### config.mk
export PLATFORM = asap7
export DESIGN_NAME = muldiv_arbiter
export DESIGN_NICKNAME = d
export VERILOG_FILES = /design/src/rtl/muldiv_arbiter.sv
export SDC_FILE = /design/constraint.sdc
export NUM_CORES = 1
export LEC_CHECK = 0
export BUFFER_PORTS_ARGS = -buffer_cell BUFx2_ASAP7_75t_R
export CORE_MARGIN = 0.75
export CORE_UTILIZATION = 42
export CORNER = WC
export DETAILED_ROUTE_END_ITERATION = 6
export MAX_ROUTING_LAYER = M5
export PLACE_DENSITY_LB_ADDON = 0.1
export SETUP_SLACK_MARGIN = 40.0
export SYNTH_ARGS = -nofsm -noshare
export SYNTH_HDL_FRONTEND = slang
export SYNTH_SLANG_ARGS = --single-unit
### constraint.sdc
# times in ps, capacitances in fF
create_clock -name clk -period 350 [get_ports clk]
set_input_delay 17.5 -clock clk [delete_from_list [all_inputs] [get_ports clk]]
set_output_delay 17.5 -clock clk [all_outputs]
set_load 2 [all_outputs]
### src/rtl/muldiv_arbiter.sv
// Purpose: round-robin sharing of one iterative mul/div unit between two requesters, one operation in flight.
// Latency: grant at T, md_enable at T+1, resp_valid the cycle after md_ready (reuse hit: resp_valid at T+1).
// Backpressure: response held in RESP until resp_ready or kill of the owner; no new grant until back in IDLE.
//
// Ports:
//   clk, rst (async, active-low)
//   req_valid/req_ready[1:0], req{0,1}_op/_rdata1/_rdata2 : request side, req_ready pulses in the grant cycle
//   kill[1:0]                   : owner flush, suppresses that requester's pending response
//   resp_valid/resp_ready[1:0], resp_result : response side, one shared result bus
//   md_enable/md_op/md_rdata1/md_rdata2, md_result/md_ready : iterative unit interface
//   busy                        : arbiter not idle
// Optional: define MULDIV_ARB_REUSE_EN to add a one-entry last-result cache that bypasses the unit on a hit.

module muldiv_arbiter #(
   parameter int XLEN = 32,
   parameter int OPW  = 8
) (
   input  logic            clk,
   input  logic            rst,
   input  logic [1:0]      req_valid,
   output logic [1:0]      req_ready,
   input  logic [OPW-1:0]  req0_op,
   input  logic [XLEN-1:0] req0_rdata1,
   input  logic [XLEN-1:0] req0_rdata2,
   input  logic [OPW-1:0]  req1_op,
   input  logic [XLEN-1:0] req1_rdata1,
   input  logic [XLEN-1:0] req1_rdata2,
   input  logic [1:0]      kill,
   output logic [1:0]      resp_valid,
   input  logic [1:0]      resp_ready,
   output logic [XLEN-1:0] resp_result,
   output logic            md_enable,
   output logic [OPW-1:0]  md_op,
   output logic [XLEN-1:0] md_rdata1,
   output logic [XLEN-1:0] md_rdata2,
   input  logic [XLEN-1:0] md_result,
   input  logic            md_ready,
   output logic            busy
);

   typedef enum logic [1:0] {
      IDLE  = 2'd0,
      ISSUE = 2'd1,
      BUSY  = 2'd2,
      RESP  = 2'd3
   } state_t;

   state_t          state_q, state_d;
   logic            rr_ptr_q, rr_ptr_d;
   logic            owner_q, owner_d;
   logic            killed_q, killed_d;
   logic [OPW-1:0]  op_q;
   logic [XLEN-1:0] rdata1_q, rdata2_q, result_q;

   logic            grant_vld;
   logic            grant_idx;
   logic [OPW-1:0]  grant_op;
   logic [XLEN-1:0] grant_rdata1, grant_rdata2;
   logic            owner_kill;
   logic            lat_en;
   logic            res_en;
   logic [XLEN-1:0] res_d;
   logic            hit;
   logic [XLEN-1:0] hit_result;

   // rr_ptr only breaks ties; a lone requester always wins.
   assign grant_vld    = (state_q == IDLE) && (req_valid != 2'b00);
   assign grant_idx    = (req_valid == 2'b11) ? rr_ptr_q : req_valid[1];
   assign grant_op     = grant_idx ? req1_op     : req0_op;
   assign grant_rdata1 = grant_idx ? req1_rdata1 : req0_rdata1;
   assign grant_rdata2 = grant_idx ? req1_rdata2 : req0_rdata2;
   assign owner_kill   = kill[owner_q];

`ifdef MULDIV_ARB_REUSE_EN
   logic            cache_vld_q;
   logic [OPW-1:0]  cache_op_q;
   logic [XLEN-1:0] cache_rdata1_q, cache_rdata2_q, cache_result_q;

   assign hit = cache_vld_q && (cache_op_q == grant_op) &&
                (cache_rdata1_q == grant_rdata1) && (cache_rdata2_q == grant_rdata2);
   assign hit_result = cache_result_q;

   // Killed completions are still architecturally valid results, so they refill the cache too.
   always_ff @(posedge clk or negedge rst) begin
      if (!rst) begin
         cache_vld_q    <= 1'b0;
         cache_op_q     <= '0;
         cache_rdata1_q <= '0;
         cache_rdata2_q <= '0;
         cache_result_q <= '0;
      end else if ((state_q == BUSY) && md_ready) begin
         cache_vld_q    <= 1'b1;
         cache_op_q     <= op_q;
         cache_rdata1_q <= rdata1_q;
         cache_rdata2_q <= rdata2_q;
         cache_result_q <= md_result;
      end
   end
`else
   assign hit        = 1'b0;
   assign hit_result = '0;
`endif

   always_comb begin
      state_d    = state_q;
      rr_ptr_d   = rr_ptr_q;
      owner_d    = owner_q;
      killed_d   = killed_q;
      req_ready  = 2'b00;
      resp_valid = 2'b00;
      lat_en     = 1'b0;
      res_en     = 1'b0;
      res_d      = md_result;
      case (state_q)
         IDLE: begin
            if (grant_vld) begin
               req_ready[grant_idx] = 1'b1;
               lat_en  = 1'b1;
               owner_d = grant_idx;
               if (hit) begin
                  state_d = RESP;
                  res_en  = 1'b1;
                  res_d   = hit_result;
               end else begin
                  state_d = ISSUE;
               end
            end
         end
         ISSUE: begin
            killed_d = killed_q | owner_kill;
            state_d  = BUSY;
         end
         BUSY: begin
            // The unit cannot be aborted: a kill only marks the result for discard.
            killed_d = killed_q | owner_kill;
            if (md_ready) begin
               if (killed_q || owner_kill) begin
                  state_d  = IDLE;
                  rr_ptr_d = ~owner_q;
               end else begin
                  state_d = RESP;
                  res_en  = 1'b1;
               end
            end
         end
         RESP: begin
            if (owner_kill) begin
               state_d  = IDLE;
               rr_ptr_d = ~owner_q;
            end else begin
               resp_valid[owner_q] = 1'b1;
               if (resp_ready[owner_q]) begin
                  state_d  = IDLE;
                  rr_ptr_d = ~owner_q;
               end
            end
         end
         default: state_d = IDLE;
      endcase
      if (state_d == IDLE) killed_d = 1'b0;
   end

   always_ff @(posedge clk or negedge rst) begin
      if (!rst) begin
         state_q  <= IDLE;
         rr_ptr_q <= 1'b0;
         owner_q  <= 1'b0;
         killed_q <= 1'b0;
         op_q     <= '0;
         rdata1_q <= '0;
         rdata2_q <= '0;
         result_q <= '0;
      end else begin
         state_q  <= state_d;
         rr_ptr_q <= rr_ptr_d;
         owner_q  <= owner_d;
         killed_q <= killed_d;
         if (lat_en) begin
            op_q     <= grant_op;
            rdata1_q <= grant_rdata1;
            rdata2_q <= grant_rdata2;
         end
         if (res_en) result_q <= res_d;
      end
   end

   assign md_enable   = (state_q == ISSUE);
   assign md_op       = op_q;
   assign md_rdata1   = rdata1_q;
   assign md_rdata2   = rdata2_q;
   assign resp_result = result_q;
   assign busy        = (state_q != IDLE);

endmodule
# == Word-level counts from Yosys, hierarchy flattened ==
# Cells that the tools add are included.
# W data, S select, Z words.
# totals
ff_bits,109
in_bits,185
out_inout_bits,110
word_cells,68
# op_classes
order_cmp,4
eq_ne,7
n_mux,34
n_bitwise,2
n_reduce_logical,13
# op_table
op,count
$mux W32,2
$mux W1,18
$mux W2,9
$mux W8,1
$pmux W2 S4,1
$reduce_bool A2 Y1,4
$eq A2 B2 Y1 const B,3
$logic_not A2 Y1,2
$lt A1 B2 Y1 const B,2
$ne A2 B2 Y1 const B,2
$reduce_and A4 Y1,1
$logic_and A1 B1 Y1,3
$ne A3 B3 Y1 const B,1
$demux W1 S1,2
$eq A2 B1 Y1 const B,1
$ge A1 B1 Y1 const B,2
$pmux W1 S2,1
$reduce_and A2 Y1,1
$reduce_or A2 Y1,1
$logic_or A1 B1 Y1,1
$not A1 Y1,1
$or A1 B1 Y1,1

# == Longest topological paths before layout ==
# Gate-level depths: netlist (run 1).
# logic_depth
depth_word,8
mapped_depth,7
depth_no_buf,5

# == Worst setup path after synthesis (run 1) ==
# Ideal clock, no wire load.
# synth_timing
kind,register to register
from,register owner_q
to,"register result_q[11], in the netlist resp_result[11]"
setup_ps,33.8
arrival_ps,350.9
required_ps,316.2
slack_ps,-34.8
stages_incl_launch_ff,7
n_path_buf,2
period_less_slack_ps,384.8
cell_sequence,DFFASRHQNx1 AND2x4 AOI21x1 AND3x2 BUFx6f BUFx5 AO21x2
# synth_between
elab_chain_cells,6
# synth_rtl
element,line_no,text
start: declaration,50,"logic owner_q, owner_d;"
start signal: assignment,176,owner_q <= owner_d;
$mux W1 (implied by the code) (2 in series),72,assign owner_kill = kill[owner_q];
$logic_or A1 B1 Y1,137,if (killed_q || owner_kill) begin
$mux W1,137,
$mux W1,136,if (md_ready) begin
$mux W1,--,
end signal: assignment,183,if (res_en) result_q <= res_d;
end: declaration,53,"logic [XLEN-1:0] rdata1_q, rdata2_q, result_q;"
# No other way between the ends. The select of a mux whose other input is x is not followed.
# A chain may end at the register's enable or synchronous reset.

# == Final worst setup path (run 1) ==
# layout_timing
from,register state_q[1]
to,"register result_q[21], in the netlist resp_result[21]"
# layout_between
elab_chain_cells,2
# layout_rtl
element,line_no,text
start: declaration,48,"state_t state_q, state_d;"
start signal: assignment,174,state_q <= state_d;
$eq A2 B2 Y1,114,case (state_q)
$mux W1,--,
# No other way between the ends.

==> results of run 1 <==
==> path summary, 6_finish.rpt <==
check / endpoint / slack (ps) / cells after the start
max: resp_result[21]$_DFFE_PN0P_ / -68 / 9
min: md_rdata2[30]$_DFFE_PN0P_ / 1 / 4
max reg2reg: resp_result[21]$_DFFE_PN0P_ / -68 / 9
min reg2reg: killed_q$_DFFE_PN0P_ / 110 / 2
max in group asynchronous: md_op[1]$_DFFE_PN0P_ / 231 / 5
min in group asynchronous: killed_q$_DFFE_PN0P_ / 19 / 5
==> metal layers <==
layer | GRT usage | vias up | share of wire
M7 | - | - | 0
M5 | 0.0673 | 0 | 0.069
M6 | - | 0 | 0
M1 | - | 3106 | -
M4 | 0.0458 | 229 | 0.13
M2 | 0.272 | 4540 | 0.26
M3 | 0.263 | 949 | 0.53
==> placed cells by master (no fill, tap or decap), drive strengths merged, types with 2 or more instances in the layout <==
| cell type | synthesis | routed |
|---|---|---|
| AND2 | 3 | 3 |
| AND3 | 3 | 3 |
| AO21 | 33 | 33 |
| AO222 | 72 | 72 |
| BUF | 30 | 807 |
| CKINVDC | 0 | 2 |
| DFFASRHQN | 109 | 109 |
| INV | 111 | 116 |
| NAND2 | 2 | 2 |
| NOR2 | 34 | 34 |
| OA21 | 3 | 3 |
| OAI21 | 3 | 3 |
| OR3 | 2 | 2 |
| TIEHI | 1 | 109 |
==> what timing repair did <==
action / 4_1_cts / 5_1_grt
cloned: 21 / 1
setup endpoints to repair: 115 / 115
hold buffers: 194 / 234
gates resized for setup: 125 / 28
endpoints found under the hold margin: 137 / 106
setup buffers: 23 / 7
pin swaps: 19 / 8
==> worst max-delay path: stages (launching register included) <==
cell,delay (ps)
DFFASRHQNx1,111
BUFx3,43
BUFx6f,27
INVx4,11
AND3x1,42
AND3x4,56
BUFx12f,36
BUFx12f,30
NOR2x1,16
AO21x2,40
==> cells by family after synthesis <==
group                  Yosys count  synth area share
AND/OR/NAND/NOR                 46            0.0595
buffers and inverters          141             0.115
flip-flops                     109             0.583
other                            1          0.000617
AO/OA/AOI/OAI                  115             0.242
==> layout make-up <==
cell class,instances,area (sq um)
timing repair buffer,798,65.6
sequential,109,41.3
multi-input combinational,161,22.6
fill,571,20.4
inverter,111,4.96
tie,109,4.77
tap,94,2.74
clock inverter,7,1.14
clock buffer,9,0.919
==> state kept, by name, summed over array words and instances (netlist names) <==
| signal | count |
|---|---|
| md_op | 8 |
| resp_result | 32 |
| rr_ptr_q | 1 |
| md_rdata2 | 32 |
| md_rdata1 | 32 |
| state_q | 2 |
| owner_q | 1 |
| killed_q | 1 |
==> stage by stage <==
stage | setup TNS (ps) | cells | total power, mW | utilization | worst slack, ps
2_1_floorplan | -2102 | 520 | 1.12 | - | -24.8
3_3_place_gp | -275 | 902 | 1.35 | 0.602 | -12.4
3_5_place_dp | -569 | 902 | 1.36 | 0.602 | -21.0
4_1_cts | -3836 | 1156 | 1.68 | 0.759 | -59.1
5_1_grt | -6577 | 1398 | 1.84 | 0.876 | -72.2
6_report | -5603 | 1398 | 1.80 | 0.876 | -67.5
==> power breakdown <==
part	switching, mW	leakage (nW)	internal [mW]	total, mW
Combinational	0.465	1430	0.600	1.07
Clock	0.108	26.7	0.0476	0.155
Sequential	0.0791	255	0.497	0.577
Total	0.652	1720	1.15	1.80
==> run metrics, run 1 <==
leading post-synthesis cells by cell area DFFASRHQNx1 58%, AO222x2 18%, INVx1 6.8%; initial cell density of the core 0.431; post-route clock period utilization 1.19; total of warnings raised by yosys 1; DIE AREA 210 sq um; Remaining DRCs 0; core area 164 sq um; most instantiated library cell after synthesis INVx1; Clock Skew 8.56 ps; share of the yosys chip area belonging to registers 0.583; height of the die 14.5 microns; residual antenna-violating net count after detailed routing 0; Async S/R FF share, synth 1.00; wire per inst 2.17 microns; Worst Path Required 446 ps; synthesized area per cell 0.172 sq um; Ant. Diodes 0; type of the worst setup path flip-flop to flip-flop; source of the worst hold timing path req1_rdata2[30]; count of clock tree sinks 109; deepest level of the CTS H-tree 3; total routed wire length on the M2 layer 800 microns; time the worst path needs with I/O delays and setup 418 ps; fmax 2.39 GHz; CTS Buf Count 9; nets@finish 1484; final hold viol count 0; count of final max-slew check failures 0; I/O Pins 295; Cell Pwr Density 12500 mW/mm^2; standard cell area after detailed placement 99.0 sq um; wire length of the first global-routing pass 3510 microns; worst r2r src state_q[1]$_DFF_PN0_; number of buffers between clock root and the deepest sink 2; worst-case hold slack 1.06 ps; synthesized area 70.8 sq um; violations in the final reports negative setup slack; Setup violations, final 115; M3 WL 1620 microns; cell chosen for the clock root BUFx4; gate count after technology mapping 412; number of global-route vias before repair 7302; RSZ-0062 raised after global routing yes; Worst-Margin Slew 215 ps; wirelength, routed 3040 microns; share of the synthesized area in the top cell type 0.583; Worst EP arrival 514 ps; static leakage 1720 nW; top post-synthesis cells by count 110 x INVx1, 109 x DFFASRHQNx1, 72 x AO222x2; result of the run finished with violations; share of post-route cells with drive strength above 1 0.727; Tightest Hold Check Type input pin to flip-flop; area delta synth->final 103%; I/O Buffers 294; CTS tree done; site row count 47; residual overflow from global routing 0; routed length on M4 407 microns; Max-slew headroom 0.329; sort of element at the end of the critical path flip-flop; clock edge transition at the registers on the reported setup and hold paths 54 ps; biggest area consumer among synthesized cells DFFASRHQNx1; die width 14.5 microns; Final WS setup -67.5 ps; Cell variety after synth 28; number of vias per cell 6.31; source of the critical timing path state_q[1]$_DFF_PN0_; kind of launch point of the worst setup path flip-flop; via count 8824; Final Instance Area 144 sq um; most used flip-flop cell after synthesis DFFASRHQNx1; Max VDD drop 5270 uV; hpwl dp 1460 microns; maximum fanout along the worst path 6; Seq cells post-synth 109; Overall Global Routing Usage 0.171; first drt pass iteration count 4; largest net degree at the start of global routing 35; global placement routability congestion 0.607; starting DRC count in detailed routing 241; Max Cap Violations 0; source-to-sink clock delay at the later pin of the worst-skew pair 100 ps
No activity file was read; power rests on OpenSTA's default activity.
==> inputs of run 2 (changes only) <==
--- a/config.mk
+++ b/config.mk
@@ -8,4 +8,6 @@
 export BUFFER_PORTS_ARGS = -buffer_cell BUFx2_ASAP7_75t_R
+export CELL_PAD_IN_SITES_DETAIL_PLACEMENT = 0
+export CELL_PAD_IN_SITES_GLOBAL_PLACEMENT = 1
 export CORE_MARGIN = 0.75
-export CORE_UTILIZATION = 42
+export CORE_UTILIZATION = 33
 export CORNER = WC
==> constraint.sdc (replaced) <==
# times in ps, capacitances in fF
create_clock -name clk -period 350 [get_ports clk]
set_input_delay 52.5 -clock clk [delete_from_list [all_inputs] [get_ports clk]]
set_output_delay 52.5 -clock clk [all_outputs]
set_load 2 [all_outputs]
==> run 2 against run 1 <==
The flow still finishes with violations (negative setup slack). First-iteration DRC count is 34% lower. Combinational power is 14% higher. Fmax is 2.5% lower. Critical path depth is 4 lower. Sequential share of layout area is 2.0 points higher. Hold slack better by 6.9 ps. Core utilization is 25 points lower. Global-route usage is 2.6 points lower. Critical endpoint is now resp_valid[1]. Largest power group unchanged.
==> run metrics, run 2 (synthesis results as in run 1) <==
result of the run finished with violations; violations in the final reports negative setup slack; site row count 54; Non-Filler Instances 1256; crit-path cells BUFx3, BUFx6f, OR4x2, INVx2, BUFx6f; core area 213 sq um; time the worst path needs with I/O delays and setup 428 ps; CTS Buf Count 9; Max Cap Violations 0; initial cell density of the core 0.332; static leakage 1630 nW; Worst EP arrival 376 ps; Clock Skew 7.13 ps; type of the worst setup path flip-flop to output pin; Remaining DRCs 0; number of global-route vias before repair 7595; Final WS setup -78.1 ps; Max VDD drop 4100 uV; Cell Pwr Density 14300 mW/mm^2; Power Total 1.92 mW; residual antenna-violating net count after detailed routing 0; kind of launch point of the worst setup path flip-flop; fillers 1086; hpwl dp 1540 microns; via count 7542; share of post-route cells with drive strength above 1 0.676; height of the die 16.2 microns; CTS tree done; Max-slew headroom 0.486; fmax 2.34 GHz; RSZ-0062 raised after global routing yes; largest net degree at the start of global routing 39; most used cell along the critical path BUFx6f; residual overflow from global routing 0; Setup violations, final 114; worst-case hold slack 7.95 ps; final hold viol count 0; Overall Global Routing Usage 0.146; DIE AREA 261 sq um; source-to-sink clock delay at the later pin of the worst-skew pair 96 ps; area delta synth->final 89.9%; post-route clock period utilization 1.22; maximum cell stage delay along the critical path 107 ps; CP max-delay cell DFFASRHQNx1; Final Instance Area 135 sq um; worst slack at placement -20.8 ps; number of buffers between clock root and the deepest sink 2; number of placed instances, taps included 920; top library cells by usage in the layout, fill and taps aside 462 x BUFx2, 115 x BUFx3, 109 x DFFASRHQNx1, 109 x TIEHIx1, 107 x INVx1; standard cell area after detailed placement 99.9 sq um; count of clock tree sinks 109; clock edge transition at the registers on the reported setup and hold paths 48 ps; wirelength, routed 2460 microns; leading cell type in the layout, fill and taps excluded BUFx2; starting DRC count in detailed routing 159; Ant. Diodes 0; wire per inst 1.96 microns; Worst Path Required 298 ps; wire length of the first global-routing pass 3710 microns; die width 16.2 microns; global placement routability congestion 0.624; deepest level of the CTS H-tree 3; setup total negative slack -6157 ps; first drt pass iteration count 4; number of vias per cell 6.00; cell chosen for the clock root BUFx4; maximum fanout along the worst path 3; post-layout util 0.631; sort of element at the end of the critical path output pin; Tightest Hold Check Type input pin to flip-flop; Worst-Margin Slew 164 ps; I/O Buffers 294; nets@finish 1328; count of final max-slew check failures 0; I/O Pins 295
## run 2: power breakdown
part	internal (mW)	leakage [nW]	switching (mW)	total, mW
logic	0.740	1350	0.482	1.22
registers	0.498	255	0.0556	0.553
clock network	0.0537	24.9	0.0925	0.146
## run 2: final timing paths
kind                                 startpoint                          to  slack [ps]  cells past startpoint
max                        state_q[1]$_DFF_PN0_               resp_valid[1]         -78                      5
min reg2reg                killed_q$_DFFE_PN0P_        killed_q$_DFFE_PN0P_         108                      2
min in group asynchronous                   rst   md_rdata1[30]$_DFFE_PN0P_          21                      3
max in group asynchronous                   rst        md_op[0]$_DFFE_PN0P_         200                      4
min                                md_result[4]  resp_result[4]$_DFFE_PN0P_           8                      3
max reg2reg                state_q[1]$_DFF_PN0_        killed_q$_DFFE_PN0P_         -65                      8
## run 2: area by class of cell
class,count,area (sq um),area share
Tap cell,108,3.15,0.0234
Clock buffer,13,1.31,0.00975
Tie cell,109,4.77,0.0354
Timing Repair Buffer,641,56.9,0.423
Clock inverter,3,0.248,0.00184
Multi-Input combinational cell,162,21.9,0.163
Inverter,111,4.94,0.0367
Sequential cell,109,41.3,0.307
## run 2: critical path: cells and delay by family (launching register included)
kind	cells	cell delay, ps
flip-flops	1	107
AND/OR/NAND/NOR	1	64
buffers and inverters	4	107
## run 2: repair_timing
| item | CTS | global route |
|---|---|---|
| setup buffers | 56 | 56 |
| pin swaps | 14 | 10 |
| setup endpoints to repair | 156 | 219 |
| hold buffers | 179 | 3 |
| gates cloned | 25 | 1 |
| hold endpoints to repair | 141 | 3 |
| resized for setup | 139 | 117 |
## run 2: per-layer routing
layer	vias up	wire length (microns)	global-route usage
M1	2796	-	-
M6	0	0	-
M5	0	166	0.0490
M3	546	1220	0.230
M2	4006	858	0.236
M4	194	221	0.0340
M7	-	0	-
==> inputs of run 3 (changes only) <==
Clock period 350 ps to 370 ps, I/O delays scaled along.
==> run 3 against run 2 <==
The run still ends with negative setup slack unresolved. Core utilization decreased by 4.7 points. Via count decreased by 6.5%. Total power is 16% lower. First-iteration DRC count up 1.9%. Sequential share of layout area is 2.5 points higher. Sequential cell count stayed put. Final area shrank 7.5%. Register-to-register slack gained 7 ps. Clock power decreased by 5%. Largest cell class unchanged. Largest power group unchanged.
==> run metrics, run 3 (synthesis results as in run 1) <==
Pint 1.05 mW; time the worst path needs with I/O delays and setup 435 ps; maximum fanout along the worst path 3; core area 213 sq um; DIE AREA 261 sq um; starting DRC count in detailed routing 162; source-to-sink clock delay at the later pin of the worst-skew pair 97 ps; top library cells by usage in the layout, fill and taps aside 475 x BUFx2, 109 x INVx1, 109 x DFFASRHQNx1, 109 x TIEHIx1, 72 x AO222x2; Clock Skew 6.31 ps; clock edge transition at the registers on the reported setup and hold paths 50 ps; number of placed instances, taps included 916; Tightest Hold Check Type input pin to flip-flop; Sw Ratio 0.349; leading cell type in the layout, fill and taps excluded BUFx2; net switching power 0.561 mW; share of post-route cells with drive strength above 1 0.669; combinational power share 0.584; Remaining DRCs 0; Final WS setup -65.4 ps; number of vias per cell 6.08; largest net degree at the start of global routing 36; Setup violations, final 112; number of buffers between clock root and the deepest sink 2; Cell Pwr Density 12900 mW/mm^2; die width 16.2 microns; cell chosen for the clock root BUFx4; Overall Global Routing Usage 0.133; wirelength, routed 2300 microns; global placement routability congestion 0.665; nets@finish 1233; worst r2r src state_q[0]$_DFF_PN0_; source of the critical timing path state_q[1]$_DFF_PN0_; Max Cap Violations 0; violations in the final reports negative setup slack; Power Total 1.61 mW; area delta synth->final 75.7%; via count 7050; CTS Buf Count 9; result of the run finished with violations; fmax 2.30 GHz; Max VDD drop 3870 uV; Max-slew headroom 0.657; final hold viol count 0; setup total negative slack -2592 ps; Worst-Margin Slew 110 ps; count of final max-slew check failures 0; height of the die 16.2 microns; RSZ-0062 raised after global routing yes; capture point of the critical path resp_valid[1]; site row count 54; Worst EP arrival 380 ps; initial cell density of the core 0.332; type of the worst setup path flip-flop to output pin; portion of total power attributed to the clock network 0.086; wire length of the first global-routing pass 3400 microns; fraction of power consumed by sequential logic 0.330; worst slack at placement 4.04 ps; residual antenna-violating net count after detailed routing 0; Non-Filler Instances 1159; Worst Path Required 315 ps; first drt pass iteration count 5; post-route clock period utilization 1.18; sort of element at the end of the critical path output pin; I/O Buffers 294; number of global-route vias before repair 7103; R2R setup slack -57 ps; hpwl dp 1540 microns; I/O Pins 295; residual overflow from global routing 0; wire per inst 1.98 microns; static leakage 1400 nW; Worst Reg2Reg Path Length in Cells 9; count of clock tree sinks 109; Ant. Diodes 0; worst flop-to-flop path endpoint resp_result[0]$_DFFE_PN0P_; deepest level of the CTS H-tree 3; kind of launch point of the worst setup path flip-flop; CTS tree done
run 3: worst min path at each step:
stage,from,end,slack [ps],depth (start not counted)
2_1_floorplan,rst,killed_q$_DFFE_PN0P_,27,0
4_1_cts,md_result[31],resp_result[31]$_DFFE_PN0P_,2,3
5_1_grt,md_result[0],resp_result[0]$_DFFE_PN0P_,0.3,3
3_3_place_gp,md_result[0],resp_result[0]$_DFFE_PN0P_,92,2
6_report,md_result[2],resp_result[2]$_DFFE_PN0P_,7,3
3_5_place_dp,rst,resp_result[27]$_DFFE_PN0P_,92,1
run 3: through the flow:
step / hold WS, ps / util / area (sq um)
global placement: 91.9 / 0.466 / 99.4
CTS: 2.47 / 0.557 / 119
detailed placement: 91.8 / 0.466 / 99.4
finish: 7.13 / 0.583 / 124
global route: 0.296 / 0.583 / 124
floorplan: 27.3 / - / 76.4
run 3: final cells by class:
cell class,instances,area (sq um)
fill,1165,88.9
timing repair buffer,547,45.6
sequential,109,41.3
multi-input combinational,161,23.2
inverter,111,4.91
tie,109,4.77
tap,108,3.15
clock buffer,10,1.09
clock inverter,4,0.423
run 3: per-layer routing:
metal,track usage,wire length (microns),vias to the layer above
M7,-,0,-
M2,0.212,809,3720
M3,0.205,1110,534
M5,0.0504,167,0
M4,0.0368,210,194
M1,-,-,2602
M6,-,0,0
run 3: repair_timing:
| action | in CTS | in global routing |
|---|---|---|
| endpoints found under the hold margin | 137 | 1 |
| setup buffers | 12 | 23 |
| cloned | 6 | 8 |
| resized for setup | 84 | 58 |
| pin swaps | 9 | 10 |
| hold buffers | 179 | 1 |
| endpoints found under the setup margin | 115 | 139 |
run 3: worst max-delay path, cell delays in order, from the launching register on:
cell	delay [ps]
DFFASRHQNx1	106
BUFx3	39
BUFx2	33
OR4x2	65
INVx2	15
BUFx6f	24
run 3: power by group through the flow:
stage | Clock (mW) | Sequential, mW | Combinational (mW)
detailed placement | 0 | 0.540 | 0.750
finish | 0.138 | 0.531 | 0.938
global placement | 0 | 0.540 | 0.744
CTS | 0.142 | 0.537 | 0.847
global route | 0.149 | 0.539 | 0.980
floorplan | 0 | 0.535 | 0.530
